<file path="src/rtl/mod_n_timer_ctrl.sv">
// Command-driven modulo-N timer: runs a counter through reps full 0..N-1 periods, pulses wrap/done.
// Optional MOD_N_TIMER_AUTORELOAD_EN: DONE restarts the same command instead of returning to IDLE.
module mod_n_timer_ctrl #(
  parameter int WIDTH  = 4,
  parameter int REPS_W = 4
) (
  input  logic              clk,
  input  logic              reset,
  input  logic              cmd_valid,
  output logic              cmd_ready,
  input  logic [WIDTH-1:0]  cmd_mod,
  input  logic [REPS_W-1:0] cmd_reps,
  input  logic              abort,
  input  logic              pause,
  output logic [WIDTH-1:0]  count,
  output logic              wrap,
  output logic              done,
  output logic              busy,
  output logic [REPS_W-1:0] period_cnt
);

  typedef enum logic [1:0] {IDLE, RUN, DONE} state_t;

  state_t             state, state_nx;
  logic [WIDTH-1:0]   mod_m1, count_nx;
  logic [REPS_W-1:0]  reps, pcnt_nx, pcnt_inc;
  logic               wrap_nx, accept;

  assign cmd_ready = (state == IDLE) && !abort;
  assign accept    = cmd_valid && cmd_ready;
  assign done      = (state == DONE);
  assign busy      = (state != IDLE);
  assign pcnt_inc  = period_cnt + 1'b1;

  always_comb begin
    state_nx = state;
    count_nx = count;
    pcnt_nx  = period_cnt;
    wrap_nx  = 1'b0;
    case (state)
      IDLE: if (accept) begin
        state_nx = RUN;
        count_nx = '0;
        pcnt_nx  = '0;
      end
      RUN: begin
        if (abort) begin
          state_nx = IDLE;
          count_nx = '0;
          pcnt_nx  = '0;
        end else if (!pause) begin
          if (count != mod_m1) begin
            count_nx = count + 1'b1;
          end else begin
            count_nx = '0;
            wrap_nx  = 1'b1;
            pcnt_nx  = pcnt_inc;
            // reps==0 means free-running; period_cnt just rolls over
            if (reps != '0 && pcnt_inc == reps) state_nx = DONE;
          end
        end
      end
      DONE: begin
        if (abort) begin
          state_nx = IDLE;
          count_nx = '0;
          pcnt_nx  = '0;
        end else begin
`ifdef MOD_N_TIMER_AUTORELOAD_EN
          state_nx = RUN;
          count_nx = '0;
          pcnt_nx  = '0;
`else
          state_nx = IDLE;
`endif
        end
      end
      default: begin
        state_nx = IDLE;
        count_nx = '0;
        pcnt_nx  = '0;
      end
    endcase
  end

  always_ff @(posedge clk) begin
    if (reset) begin
      state      <= IDLE;
      count      <= '0;
      wrap       <= 1'b0;
      period_cnt <= '0;
      mod_m1     <= '0;
      reps       <= '0;
    end else begin
      state      <= state_nx;
      count      <= count_nx;
      wrap       <= wrap_nx;
      period_cnt <= pcnt_nx;
      // cmd_mod==0 wraps to all-ones, i.e. a full 2^WIDTH period
      if (accept) begin
        mod_m1 <= cmd_mod - 1'b1;
        reps   <= cmd_reps;
      end
    end
  end

endmodule
</file>
<file path="config.mk">
export PLATFORM = asap7
export DESIGN_NAME = mod_n_timer_ctrl
export DESIGN_NICKNAME = d
export VERILOG_FILES = /design/src/rtl/mod_n_timer_ctrl.sv
export SDC_FILE = /design/constraint.sdc
export NUM_CORES = 1
export LEC_CHECK = 0
export BUFFER_PORTS_ARGS = -buffer_cell BUFx2_ASAP7_75t_R
export CELL_PAD_IN_SITES_DETAIL_PLACEMENT = 0
export CELL_PAD_IN_SITES_GLOBAL_PLACEMENT = 1
export CORE_ASPECT_RATIO = 0.8
export CORE_MARGIN = 1.2
export CORE_UTILIZATION = 47
export CORNER = WC
export DETAILED_ROUTE_END_ITERATION = 10
export GPL_TIMING_DRIVEN = 1
export PLACE_DENSITY = 0.92
export SETUP_SLACK_MARGIN = 40.0
export SLEW_MARGIN = 20
export SYNTH_ARGS = -nofsm -noshare
export SYNTH_HDL_FRONTEND = slang
export SYNTH_SLANG_ARGS = --single-unit
</file>
<file path="constraint.sdc">
# times in ps, capacitances in fF
create_clock -name clk -period 626 [get_ports clk]
set_input_delay 31.3 -clock clk [delete_from_list [all_inputs] [get_ports clk]]
set_output_delay 31.3 -clock clk [all_outputs]
set_load 0.5 [all_outputs]
</file>
# ---- After elaboration in Yosys (flattened, before gate mapping)
# Cells that the tools add are included.
dict set report totals {
  register_bits 19
  inputBits 13
  output_inout_bits 12
  wordCells 47
}
dict set report op_classes {
  n_addsub 3
  n_eq_ne 9
  mux 17
  n_bitwise 1
  reduce_logical 11
}
# operator count
set op_table {}
lappend op_table {{$mux W4} 8}
lappend op_table {{$pmux W4 S3} 2}
lappend op_table {{$mux W2} 5}
lappend op_table {{$ne A3 B3 Y1 const B} 3}
lappend op_table {{$add A4 B1 Y4 const B} 2}
lappend op_table {{$reduce_and A4 Y1} 2}
lappend op_table {{$eq A4 B4 Y1} 1}
lappend op_table {{$ne A2 B2 Y1 const B} 2}
lappend op_table {{$ne A4 B4 Y1} 1}
lappend op_table {{$pmux W2 S2} 1}
lappend op_table {{$reduce_bool A4 Y1} 1}
lappend op_table {{$reduce_or A4 Y1} 1}
lappend op_table {{$sub A4 B1 Y4 const B} 1}
lappend op_table {{$logic_and A1 B1 Y1} 3}
lappend op_table {{$reduce_and A3 Y1} 1}
lappend op_table {{$eq A2 B1 Y1 const B} 1}
lappend op_table {{$eq A2 B2 Y1 const B} 1}
lappend op_table {{$logic_not A2 Y1} 1}
lappend op_table {{$reduce_bool A2 Y1} 1}
lappend op_table {{$logic_not A1 Y1} 1}
lappend op_table {{$mux W1} 1}
lappend op_table {{$not A1 Y1} 1}

# ---- Depth between registers and ports, before layout
# Gate-level depths: netlist of run 1.
dict set report depth {
  depth_word 8
  ltp_mapped 8
  depth_no_buf 5
}

# ---- Least setup slack after synthesis of run 1
# OpenSTA, ideal clock, no wires.
dict set report synth_timing {
  path_kind {reg2reg}
  start {reg state[0]}
  end {reg period_cnt[2]}
  setup_ps 29.9
  arrival_ps 364.0
  t_required_ps 596.1
  setup_slack_ps 232.1
  path_stages_with_launch 8
  n_path_buf 2
  period_less_slack_ps 393.9
  path_cell_list {DFFHQNx1 -> AND2x4 -> OA21x2 -> OR3x1 -> BUFx6f -> BUFx12f -> OR5x1 -> AOI21x1}
}
dict set report synth_via {
  elab_chain_cells 5
  elab_cells_between_ends 11
  classes_between {6 x eq/ne; 1 x mux; 4 x reduce/logical}
}
# element line_no
set synth_rtl {}
lappend synth_rtl {{start, declared} 24} ;# state_t state, state_nx;
lappend synth_rtl {{start signal, assigned} 95} ;# state <= state_nx;
lappend synth_rtl {{$logic_not A2 Y1} {29, 40}}
lappend synth_rtl {{$logic_and A1 B1 Y1} 29} ;# assign cmd_ready = (state == IDLE) && !abort;
lappend synth_rtl {{$logic_and A1 B1 Y1} 30} ;# assign accept = cmd_valid && cmd_ready;
lappend synth_rtl {{$ne A2 B2 Y1 (no line)} --}
lappend synth_rtl {{$reduce_and A4 Y1 (no line)} --}
lappend synth_rtl {{end signal, assigned} 98} ;# period_cnt <= pcnt_nx;
lappend synth_rtl {{end, declared} 19} ;# output logic [REPS_W-1:0] period_cnt
# Parallel ways exist; a longest one is shown, timed or not.
# A chain may end at the register's enable or synchronous reset.

# ---- Worst setup path after layout of run 1
dict set report layout_timing {
  start {reg state[0]}
  end {reg count[1]}
}
dict set report layout_via {
  elab_chain_cells 5
  elab_cells_between_ends 10
  classes_between {5 x eq/ne; 1 x mux; 4 x reduce/logical}
}
# element line_no
set layout_rtl {}
lappend layout_rtl {{$logic_not A2 Y1} {29, 40}}
lappend layout_rtl {{$logic_and A1 B1 Y1} 29}
lappend layout_rtl {{$logic_and A1 B1 Y1} 30}
lappend layout_rtl {{$ne A2 B2 Y1 (no line)} --}
lappend layout_rtl {{$reduce_and A3 Y1 (no line)} --}
lappend layout_rtl {{end signal, assigned} 96} ;# count <= count_nx;
lappend layout_rtl {{end, declared} 15} ;# output logic [WIDTH-1:0] count,
# Parallel ways exist; a longest one is shown, timed or not.

==> metrics, run 1 <==
clock insertion delay at the later pin of the skew report 68 ps; post-layout min period 439.1 ps; clock share of power 0.231; Yosys top cell by area DFFHQNx1; CTS Buf Count 3; Psw 16.78 µW; post-synth top area share 0.3122; Worst path depth 5; Net Sw Frac 0.2822; worst path bufs/invs 1; Worst Setup SP state[0]$_SDFFE_PP0P_; # rows 19; CP peak stage delay 112 ps; final setup fails 0; first-pass GRT wire length 501 µm; Avg Cell Area, Syn 0.1267 µm²; Ant. Diodes 0; Worst slew margin 0.3664; outcome complete, no violations; top cells by area, synth DFFHQNx1 31%, XNOR2x2 7.2%, OA211x2 5.9%; Net Count, Synth 153; largest net degree at the start of global routing 17; GRT overflow 0; Primary FF master, synth DFFHQNx1; Finished Core Util 0.5535; Power Dens Cells 3078 nW/µm²; DRC viols 0; max cap viols 0; share of cells above drive strength 1 0.4314; Detailed Place HPWL 239.3 µm; Hold WS 5.225 ps; starting density of the core 0.5084; Hold Crit Start cmd_reps[2]; Pint 42.45 µW; Root Driver BUFx2; Peak Freq 2277 MHz; H-tree levels 1; CORE AREA 34.90 µm²; Final Power 59.46 µW; CTS sink count 19; die width 9.269 µm; largest delay contributor family on the critical path simple AND/OR/NAND/NOR gates; Combinational Power Share 0.242; die height 7.895 µm; CP max stage cell DFFHQNx1; Ports 25; post-route ant nets 0; fraction of registers with async set/reset 0; Worst setup EP type flop; Synth Cell Area 17.74 µm²; Hold WC Path Type in2reg; Port Buf Inserts 24; routed vias/inst 6.398; Final Slew Violations 0; Worst Tran Pin Value 202.8 ps; final hold vios 0; Pleak 0.2310 µW; CP Launch Type flop; post-DR wirelength/cell 1.565 µm; clk slew on worst S/H paths 50 ps; RSZ-0062 raised after global routing no; GPL Wtd Cong 0.4854; final wirelength 299 µm; Vias 1,222; TNS Setup 0 ps; Initial DRC Count 24; Critical Path RT 674 ps; Area Growth Syn to Fin 8.873%; worst r2r src state[0]$_SDFFE_PP0P_; period utilization 0.7015; die area 73.18 µm²; Worst Path Arrival 487 ps; worst-path maximum fanout 16; vias in the first global route 1,139; worst-path cell chain INVx1 -> AND4x1 -> OR3x1 -> OA21x2 -> OA211x2; Global Route Usage Sum 0.05349; Crit Path Category reg2reg; post_cts resized 0; Mapped Cells 140; Final nets 167; CTS tree done; clock skew 5.715 ps; Seq cells post-synth 19; worst reg-to-reg path cell count 5; CTS Buffer Depth 2; Seq/Total Area, Yosys 0.3122; Reg power frac 0.527; Synth warnings 1; Post-Place Worst Slack 193.9 ps; Synth cell types 34; 1st-pass router iterations 2; Final WS setup 186.9 ps; cell depth of the worst hold path 2; maximum vdd drop 0.8929 mV
==> cells by family (layout without fill, tap and decap cells) <==
group	count (synthesis)	after routing	synth area share
simple gates	45	45	0.2498
buf+inv	36	49	0.1446
compound gates	30	30	0.2021
flops	19	19	0.3122
xor+xnor	10	10	0.09121
==> power groups by stage <==
stage	logic [µW]	clock network, µW	registers [µW]
detailed placement	14.2	0	32.6
finish	14.4	13.7	31.3
global route	15.2	14.6	31.5
CTS	14.4	14.0	31.3
floorplan	14.0	0	32.4
global placement	14.1	0	32.5
==> stage by stage <==
step,cell area (µm²),cells
2_1_floorplan,17.74,140
3_3_place_gp,18.88,185
3_5_place_dp,18.88,185
4_1_cts,19.32,191
5_1_grt,19.32,191
6_report,19.32,191
==> area by class of cell <==
class                   count  area (µm²)
clock buffers               4      0.2916
fillers                   195       15.59
inverters                  19      0.8456
multi-input cells          85       9.637
flip-flops and latches     19       5.540
well taps                  38       1.108
repair buffers             26       1.895
==> flip-flops by register name, indices dropped and copies added (netlist names) <==
register,cells
period_cnt,4
reps,4
mod_m1,4
count,4
state,2
wrap,1
==> routing by layer <==
metal | wire [µm] | GRT usage
M2 | 125 | 0.1240
M3 | 136 | 0.09968
M7 | 0 | 0
M5 | 8 | 0.009750
M4 | 29 | 0.02658
M6 | 0 | 0
==> path summary, 6_finish.rpt <==
path              slack (ps)                endpoint
setup / recovery         187   count[1]$_SDFFE_PP0P_
hold / removal             5    reps[2]$_SDFFE_PP0P_
setup reg to reg         187   count[1]$_SDFFE_PP0P_
hold reg to reg           90  mod_m1[2]$_SDFFE_PP0P_
==> cell usage in the layout (no fill, tap or decap), drive strengths merged <==
cell type / instances
AND5: 1
DFFHQN: 19
NAND3: 1
AOI211: 1
OA21: 7
OR3: 11
OR2: 1
AND4: 3
NOR3: 2
AOI21: 3
OR5: 2
OAI21: 7
OAI22: 1
XOR2: 1
NAND2: 9
OA31: 1
OA211: 9
XNOR2: 9
AND3: 5
INV: 19
BUF: 30
AND2: 6
AO32: 1
NOR2: 3
OR4: 1
==> what timing repair did <==
item	4_1_cts	5_1_grt
hold buffers	2	0
setup buffers	0	0
hold endpoints to repair	5	0
==> cell usage after synthesis (2+ instances only) <==
cell type  instances
BUFx3              2
BUFx2             10
AND2x2             5
INVx1             18
OR5x1              2
OA21x2             7
AND4x1             2
NAND2x1            9
OAI21x1            7
OR3x1             11
AOI21x1            3
AND3x1             5
XNOR2x2            8
NOR3x1             2
OA211x2            9
BUFx6f             3
DFFHQNx1          19
NOR2x1             2
(Power assumes the default switching activity.)
==> run 2: changes to the inputs <==
--- a/config.mk
+++ b/config.mk
@@ -10,11 +10,11 @@
 export CELL_PAD_IN_SITES_GLOBAL_PLACEMENT = 1
 export CORE_ASPECT_RATIO = 0.8
 export CORE_MARGIN = 1.2
-export CORE_UTILIZATION = 47
+export CORE_UTILIZATION = 43
 export CORNER = WC
 export DETAILED_ROUTE_END_ITERATION = 10
 export GPL_TIMING_DRIVEN = 1
-export PLACE_DENSITY = 0.92
+export PLACE_DENSITY = 0.86
 export SETUP_SLACK_MARGIN = 40.0
 export SLEW_MARGIN = 20
 export SYNTH_ARGS = -nofsm -noshare
==> constraint.sdc (replaced) <==
# times in ps, capacitances in fF
create_clock -name clk -period 410 [get_ports clk]
set_input_delay 20.5 -clock clk [delete_from_list [all_inputs] [get_ports clk]]
set_output_delay 20.5 -clock clk [all_outputs]
set_load 0.5 [all_outputs]
==> metrics, run 2 (synthesized netlist as in run 1, its figures left out) <==
worst-path cell chain NOR3x2 -> XNOR2x2 -> XOR2x2 -> OR5x1 -> NOR3x1; Net Sw Frac 0.2818; Worst setup EP type flop; routed vias/inst 5.942; TNS Setup 0 ps; Hold WS 10.57 ps; Final Non-Filler Cells 224; CP Capture Point state[1]$_SDFFE_PP0P_; CTS Buffer Depth 2; share of cells above drive strength 1 0.5380; Worst R2R End state[1]$_SDFFE_PP0P_; Root Driver BUFx2; R2R setup slack 23 ps; GRT overflow 0; Area Growth Syn to Fin 23.99%; Finished Core Util 0.5716; clock share of power 0.217; H-tree levels 1; Final nets 198; Psw 27.17 µW; most common cell after layout, fill and taps aside BUFx2; Initial DRC Count 18; final wirelength 344 µm; M3 WL 159 µm; die area 78.04 µm²; most frequent cells in the layout 55 x BUFx2, 19 x DFFHQNx1, 18 x INVx1; Power Dens Cells 4383 nW/µm²; FILL cells 226; CP peak stage delay 120 ps; Ports 25; worst-path maximum fanout 4; CTS Buf Count 3; CP max stage cell DFFHQNx1; Worst Path Arrival 434 ps; Detailed Place HPWL 264.3 µm; DR WL M4 32 µm; Final Slew Violations 0; period utilization 0.9451; Peak Freq 2581 MHz; worst path bufs/invs 0; Crit Path Category reg2reg; GPL Wtd Cong 0.5068; post-DR wirelength/cell 1.536 µm; Worst Setup SP period_cnt[1]$_SDFFE_PP0P_; Vias 1,331; maximum vdd drop 1.331 mV; die height 8.145 µm; RSZ-0062 raised after global routing yes; CP Launch Type flop; CTS sink count 19; clock insertion delay at the later pin of the skew report 68 ps; Combinational Power Share 0.292; # rows 20; Hold WC Path Type in2reg; Port Buf Inserts 24; Worst path depth 5; vias in the first global route 1,340; M2 WL 138 µm; first-pass GRT wire length 583 µm; Worst slew margin 0.6783; final hold vios 0; DRC viols 0; Pint 68.99 µW; Critical Path RT 457 ps; worst reg-to-reg path cell count 5; Worst Tran Pin Value 102.9 ps; Ant. Diodes 0; post-layout min period 387.5 ps; largest delay contributor family on the critical path simple AND/OR/NAND/NOR gates; max cap viols 0; starting density of the core 0.4610; largest net degree at the start of global routing 16; Pleak 0.2761 µW; clk slew on worst S/H paths 51 ps; worst r2r src period_cnt[1]$_SDFFE_PP0P_; clock skew 5.792 ps; die width 9.581 µm; CORE AREA 38.49 µm²; Reg power frac 0.491; post-route ant nets 0; CTS tree done; Cells after DPL 198; outcome complete, no violations; 1st-pass router iterations 4; Global Route Usage Sum 0.05649; final setup fails 0
==> run 2: cell types whose count changed in the layout (fill, tap and decap cells not counted) <==
cell    delta
BUFx2     +25
BUFx3      +3
BUFx6f     +2
NOR3x1     -1
NOR3x2     +1
OR3x1      -1
OR3x2      +2
==> run 2: worst min-delay path, stage by stage <==
cell and delay, ps:
BUFx2 27, OR3x2 37, NOR3x1 20
==> run 2: power groups by stage <==
stage	clock (µW)	sequential, µW	combinational (µW)
floorplan	0	49.4	21.4
global placement	0	49.3	23.9
detailed placement	0	49.4	24.2
CTS	21.1	47.4	27.4
global route	22.5	47.5	29.5
finish	21.0	47.3	28.1
==> run 2: area by class of cell <==
type                       instances  area [µm²]  share of cell area
tap                               40       1.166             0.05302
multi-input combinational         86       9.885              0.4493
sequential                        19       5.540              0.2518
inverter                          19      0.8456             0.03844
timing repair buffer              56       4.272              0.1942
clock buffer                       4      0.2916             0.01325
==> run 2: worst min-delay path by stage <==
stage	start	to	slack (ps)	cells after the start
floorplan	pause	wrap$_SDFF_PP0_	30	2
global placement	reset	period_cnt[0]$_SDFFE_PP0P_	60	2
detailed placement	pause	wrap$_SDFF_PP0_	60	3
CTS	reset	period_cnt[2]$_SDFFE_PP0P_	0.4	3
global route	abort	state[1]$_SDFFE_PP0P_	7	3
finish	abort	state[1]$_SDFFE_PP0P_	11	3
==> run 2: metal layers <==
metal,vias up,part of all wire,track usage
M1,551,-,-
M2,691,0.40,0.1238
M3,72,0.46,0.1093
M4,17,0.093,0.02764
M5,0,0.038,0.01570
M6,0,0,0
M7,-,0,0
==> run 2: stage by stage <==
stage	setup slack (ps)	power, µW	cell area (µm²)
floorplan	19.17	70.82	17.96
global placement	21.76	73.26	20.02
detailed placement	14.29	73.61	20.02
CTS	24.33	95.88	21.68
global route	13.09	99.63	22.00
finish	22.52	96.44	22.00
==> run 2: timing repair <==
action                     in CTS  in global routing
setup buffers                  10                  2
hold endpoints to repair        9                  1
cloned                          1                  1
resized for setup               2                  1
hold buffers                    7                  1
pin swaps                       4                  1
setup endpoints to repair       9                 16
==> run 3: changes to the inputs <==
--- a/config.mk
+++ b/config.mk
@@ -5,16 +5,18 @@
 export SDC_FILE = /design/constraint.sdc
 export NUM_CORES = 1
 export LEC_CHECK = 0
-export BUFFER_PORTS_ARGS = -buffer_cell BUFx2_ASAP7_75t_R
+export CAP_MARGIN = 30
 export CELL_PAD_IN_SITES_DETAIL_PLACEMENT = 0
 export CELL_PAD_IN_SITES_GLOBAL_PLACEMENT = 1
 export CORE_ASPECT_RATIO = 0.8
 export CORE_MARGIN = 1.2
-export CORE_UTILIZATION = 43
+export CORE_UTILIZATION = 48
 export CORNER = WC
 export DETAILED_ROUTE_END_ITERATION = 10
+export DONT_BUFFER_PORTS = 1
 export GPL_TIMING_DRIVEN = 1
 export PLACE_DENSITY = 0.86
+export RECOVER_POWER = 100
 export SETUP_SLACK_MARGIN = 40.0
 export SLEW_MARGIN = 20
 export SYNTH_ARGS = -nofsm -noshare
==> metrics, run 3 (synthesized netlist as in run 1, its figures left out) <==
outcome complete, no violations; Post-Place Worst Slack 23.96 ps; routed vias/inst 6.265; DR WL M4 39 µm; CTS sink count 19; Power Dens Cells 4470 nW/µm²; worst-path maximum fanout 8; final hold vios 0; clock skew 6.577 ps; CTS tree done; vias in the first global route 1,186; Final nets 187; Final WS setup 22.63 ps; RSZ-0062 raised after global routing yes; first-pass GRT wire length 544 µm; max cap viols 0; Ports 25; clock share of power 0.220; Vias 1,322; Hold EP period_cnt[1]$_SDFFE_PP0P_; Initial DRC Count 8; Peak Freq 2582 MHz; worst-path cell chain XNOR2x2 -> AND4x1 -> NOR2x2 -> OR5x1 -> NOR3x1; GRT overflow 0; Global Route Usage Sum 0.05896; worst reg-to-reg path cell count 5; DRC viols 0; die height 7.838 µm; final wirelength 354 µm; Pleak 0.2553 µW; Critical Path RT 463 ps; Hold Crit Start reset; # rows 19; CP peak stage delay 98 ps; most common cell after layout, fill and taps aside BUFx2; Detailed Place HPWL 235.9 µm; M2 WL 145 µm; 1st-pass router iterations 2; Pint 67.75 µW; CTS Buffer Depth 2; TNS Setup 0 ps; post-route ant nets 0; Area Growth Syn to Fin 18.65%; die area 72.09 µm²; CTS Buf Count 3; starting density of the core 0.5124; clk slew on worst S/H paths 50 ps; Net Sw Frac 0.2774; Combinational Power Share 0.278; CP max stage cell DFFHQNx1; FILL cells 176; Hold WC Path Type in2reg; Root Driver BUFx2; Crit Path Category reg2reg; Worst Tran Pin Value 100.1 ps; Reg power frac 0.503; Worst R2R End state[1]$_SDFFE_PP0P_; maximum vdd drop 1.384 mV; M3 WL 160 µm; post-layout min period 387.4 ps; CORE AREA 34.63 µm²; Port Buf Inserts 0; Psw 26.11 µW; worst r2r src count[2]$_SDFFE_PP0P_; H-tree levels 1; Worst setup EP type flop; Ant. Diodes 0; most frequent cells in the layout 47 x BUFx2, 19 x INVx1, 19 x DFFHQNx1; GPL Wtd Cong 0.4886; share of cells above drive strength 1 0.4971; period utilization 0.9448; post-DR wirelength/cell 1.678 µm; final setup fails 0; Worst slew margin 0.6873; Worst Path Arrival 440 ps; cell depth of the worst hold path 2; R2R setup slack 23 ps; Final Slew Violations 0; largest net degree at the start of global routing 16; CP Launch Type flop; die width 9.197 µm; clock insertion delay at the later pin of the skew report 68 ps
-- run 3: cell types whose count changed in the layout (fill, tap and decap cells not counted), sizes merged --
cell / before / now
BUF: 60 / 50
OR3: 12 / 11
-- run 3: worst max path at each step --
| stage | start | endpoint | slack [ps] | depth (start not counted) |
|---|---|---|---|---|
| floorplan | state[0]$_SDFFE_PP0P_ | period_cnt[2]$_SDFFE_PP0P_ | 19 | 7 |
| global placement | state[0]$_SDFFE_PP0P_ | period_cnt[2]$_SDFFE_PP0P_ | 23 | 6 |
| detailed placement | state[0]$_SDFFE_PP0P_ | period_cnt[2]$_SDFFE_PP0P_ | 24 | 6 |
| CTS | state[0]$_SDFFE_PP0P_ | period_cnt[2]$_SDFFE_PP0P_ | 40 | 6 |
| global route | count[2]$_SDFFE_PP0P_ | state[1]$_SDFFE_PP0P_ | 15 | 5 |
| finish | count[2]$_SDFFE_PP0P_ | state[1]$_SDFFE_PP0P_ | 23 | 5 |
-- run 3: area by class of cell --
cell class | count | area [µm²] | share of cell area
multi-input combinational | 85 | 9.769 | 0.4640
sequential | 19 | 5.540 | 0.2632
timing repair buffer | 46 | 3.514 | 0.1669
tap | 38 | 1.108 | 0.05263
inverter | 19 | 0.8311 | 0.03947
clock buffer | 4 | 0.2916 | 0.01385
-- run 3: repair_timing --
action / CTS / global route
hold endpoints to repair: 12 / 5
gates resized for setup: 0 / 4
setup buffers: 15 / 1
endpoints found under the setup margin: 8 / 15
pin swaps: 4 / 6
hold buffers: 16 / 5
cloned: 0 / 2
-- run 3: worst max-delay path: cells and delay by family, from the launching register on --
kind | cells | cell delay (ps)
flip-flops | 1 | 98
XOR/XNOR | 1 | 50
AND/OR/NAND/NOR | 4 | 222
-- run 3: per-layer routing --
metal  vias to the layer above  share of wire  GRT usage
M7                           -              0          0
M3                          74           0.45     0.1149
M4                          13           0.11    0.03599
M5                           0          0.023    0.01044
M2                         709           0.41     0.1260
M1                         526              -          -
M6                           0              0          0
-- run 3: through the flow --
stage          cell area [µm²]  total power, µW  hold WS (ps)  utilization  cells
3_3_place_gp             17.92            69.42         12.63       0.5175    168
4_1_cts                  20.48            92.51        -69.88       0.5916    203
2_1_floorplan            17.96            70.82         29.75            -    140
6_report                 21.05            94.12         7.161       0.6080    211
3_5_place_dp             17.92            69.59         12.96       0.5175    168
5_1_grt                  21.05            96.91         4.616       0.6080    211
-- run 3: power groups by stage --
stage / combinational [µW] / clock [µW] / sequential [µW]
after floorplan: 21.4 / 0 / 49.4
after global placement: 20.0 / 0 / 49.4
after detailed placement: 20.2 / 0 / 49.4
after CTS: 24.4 / 20.7 / 47.3
after global routing: 27.4 / 22.1 / 47.5
final: 26.1 / 20.7 / 47.3
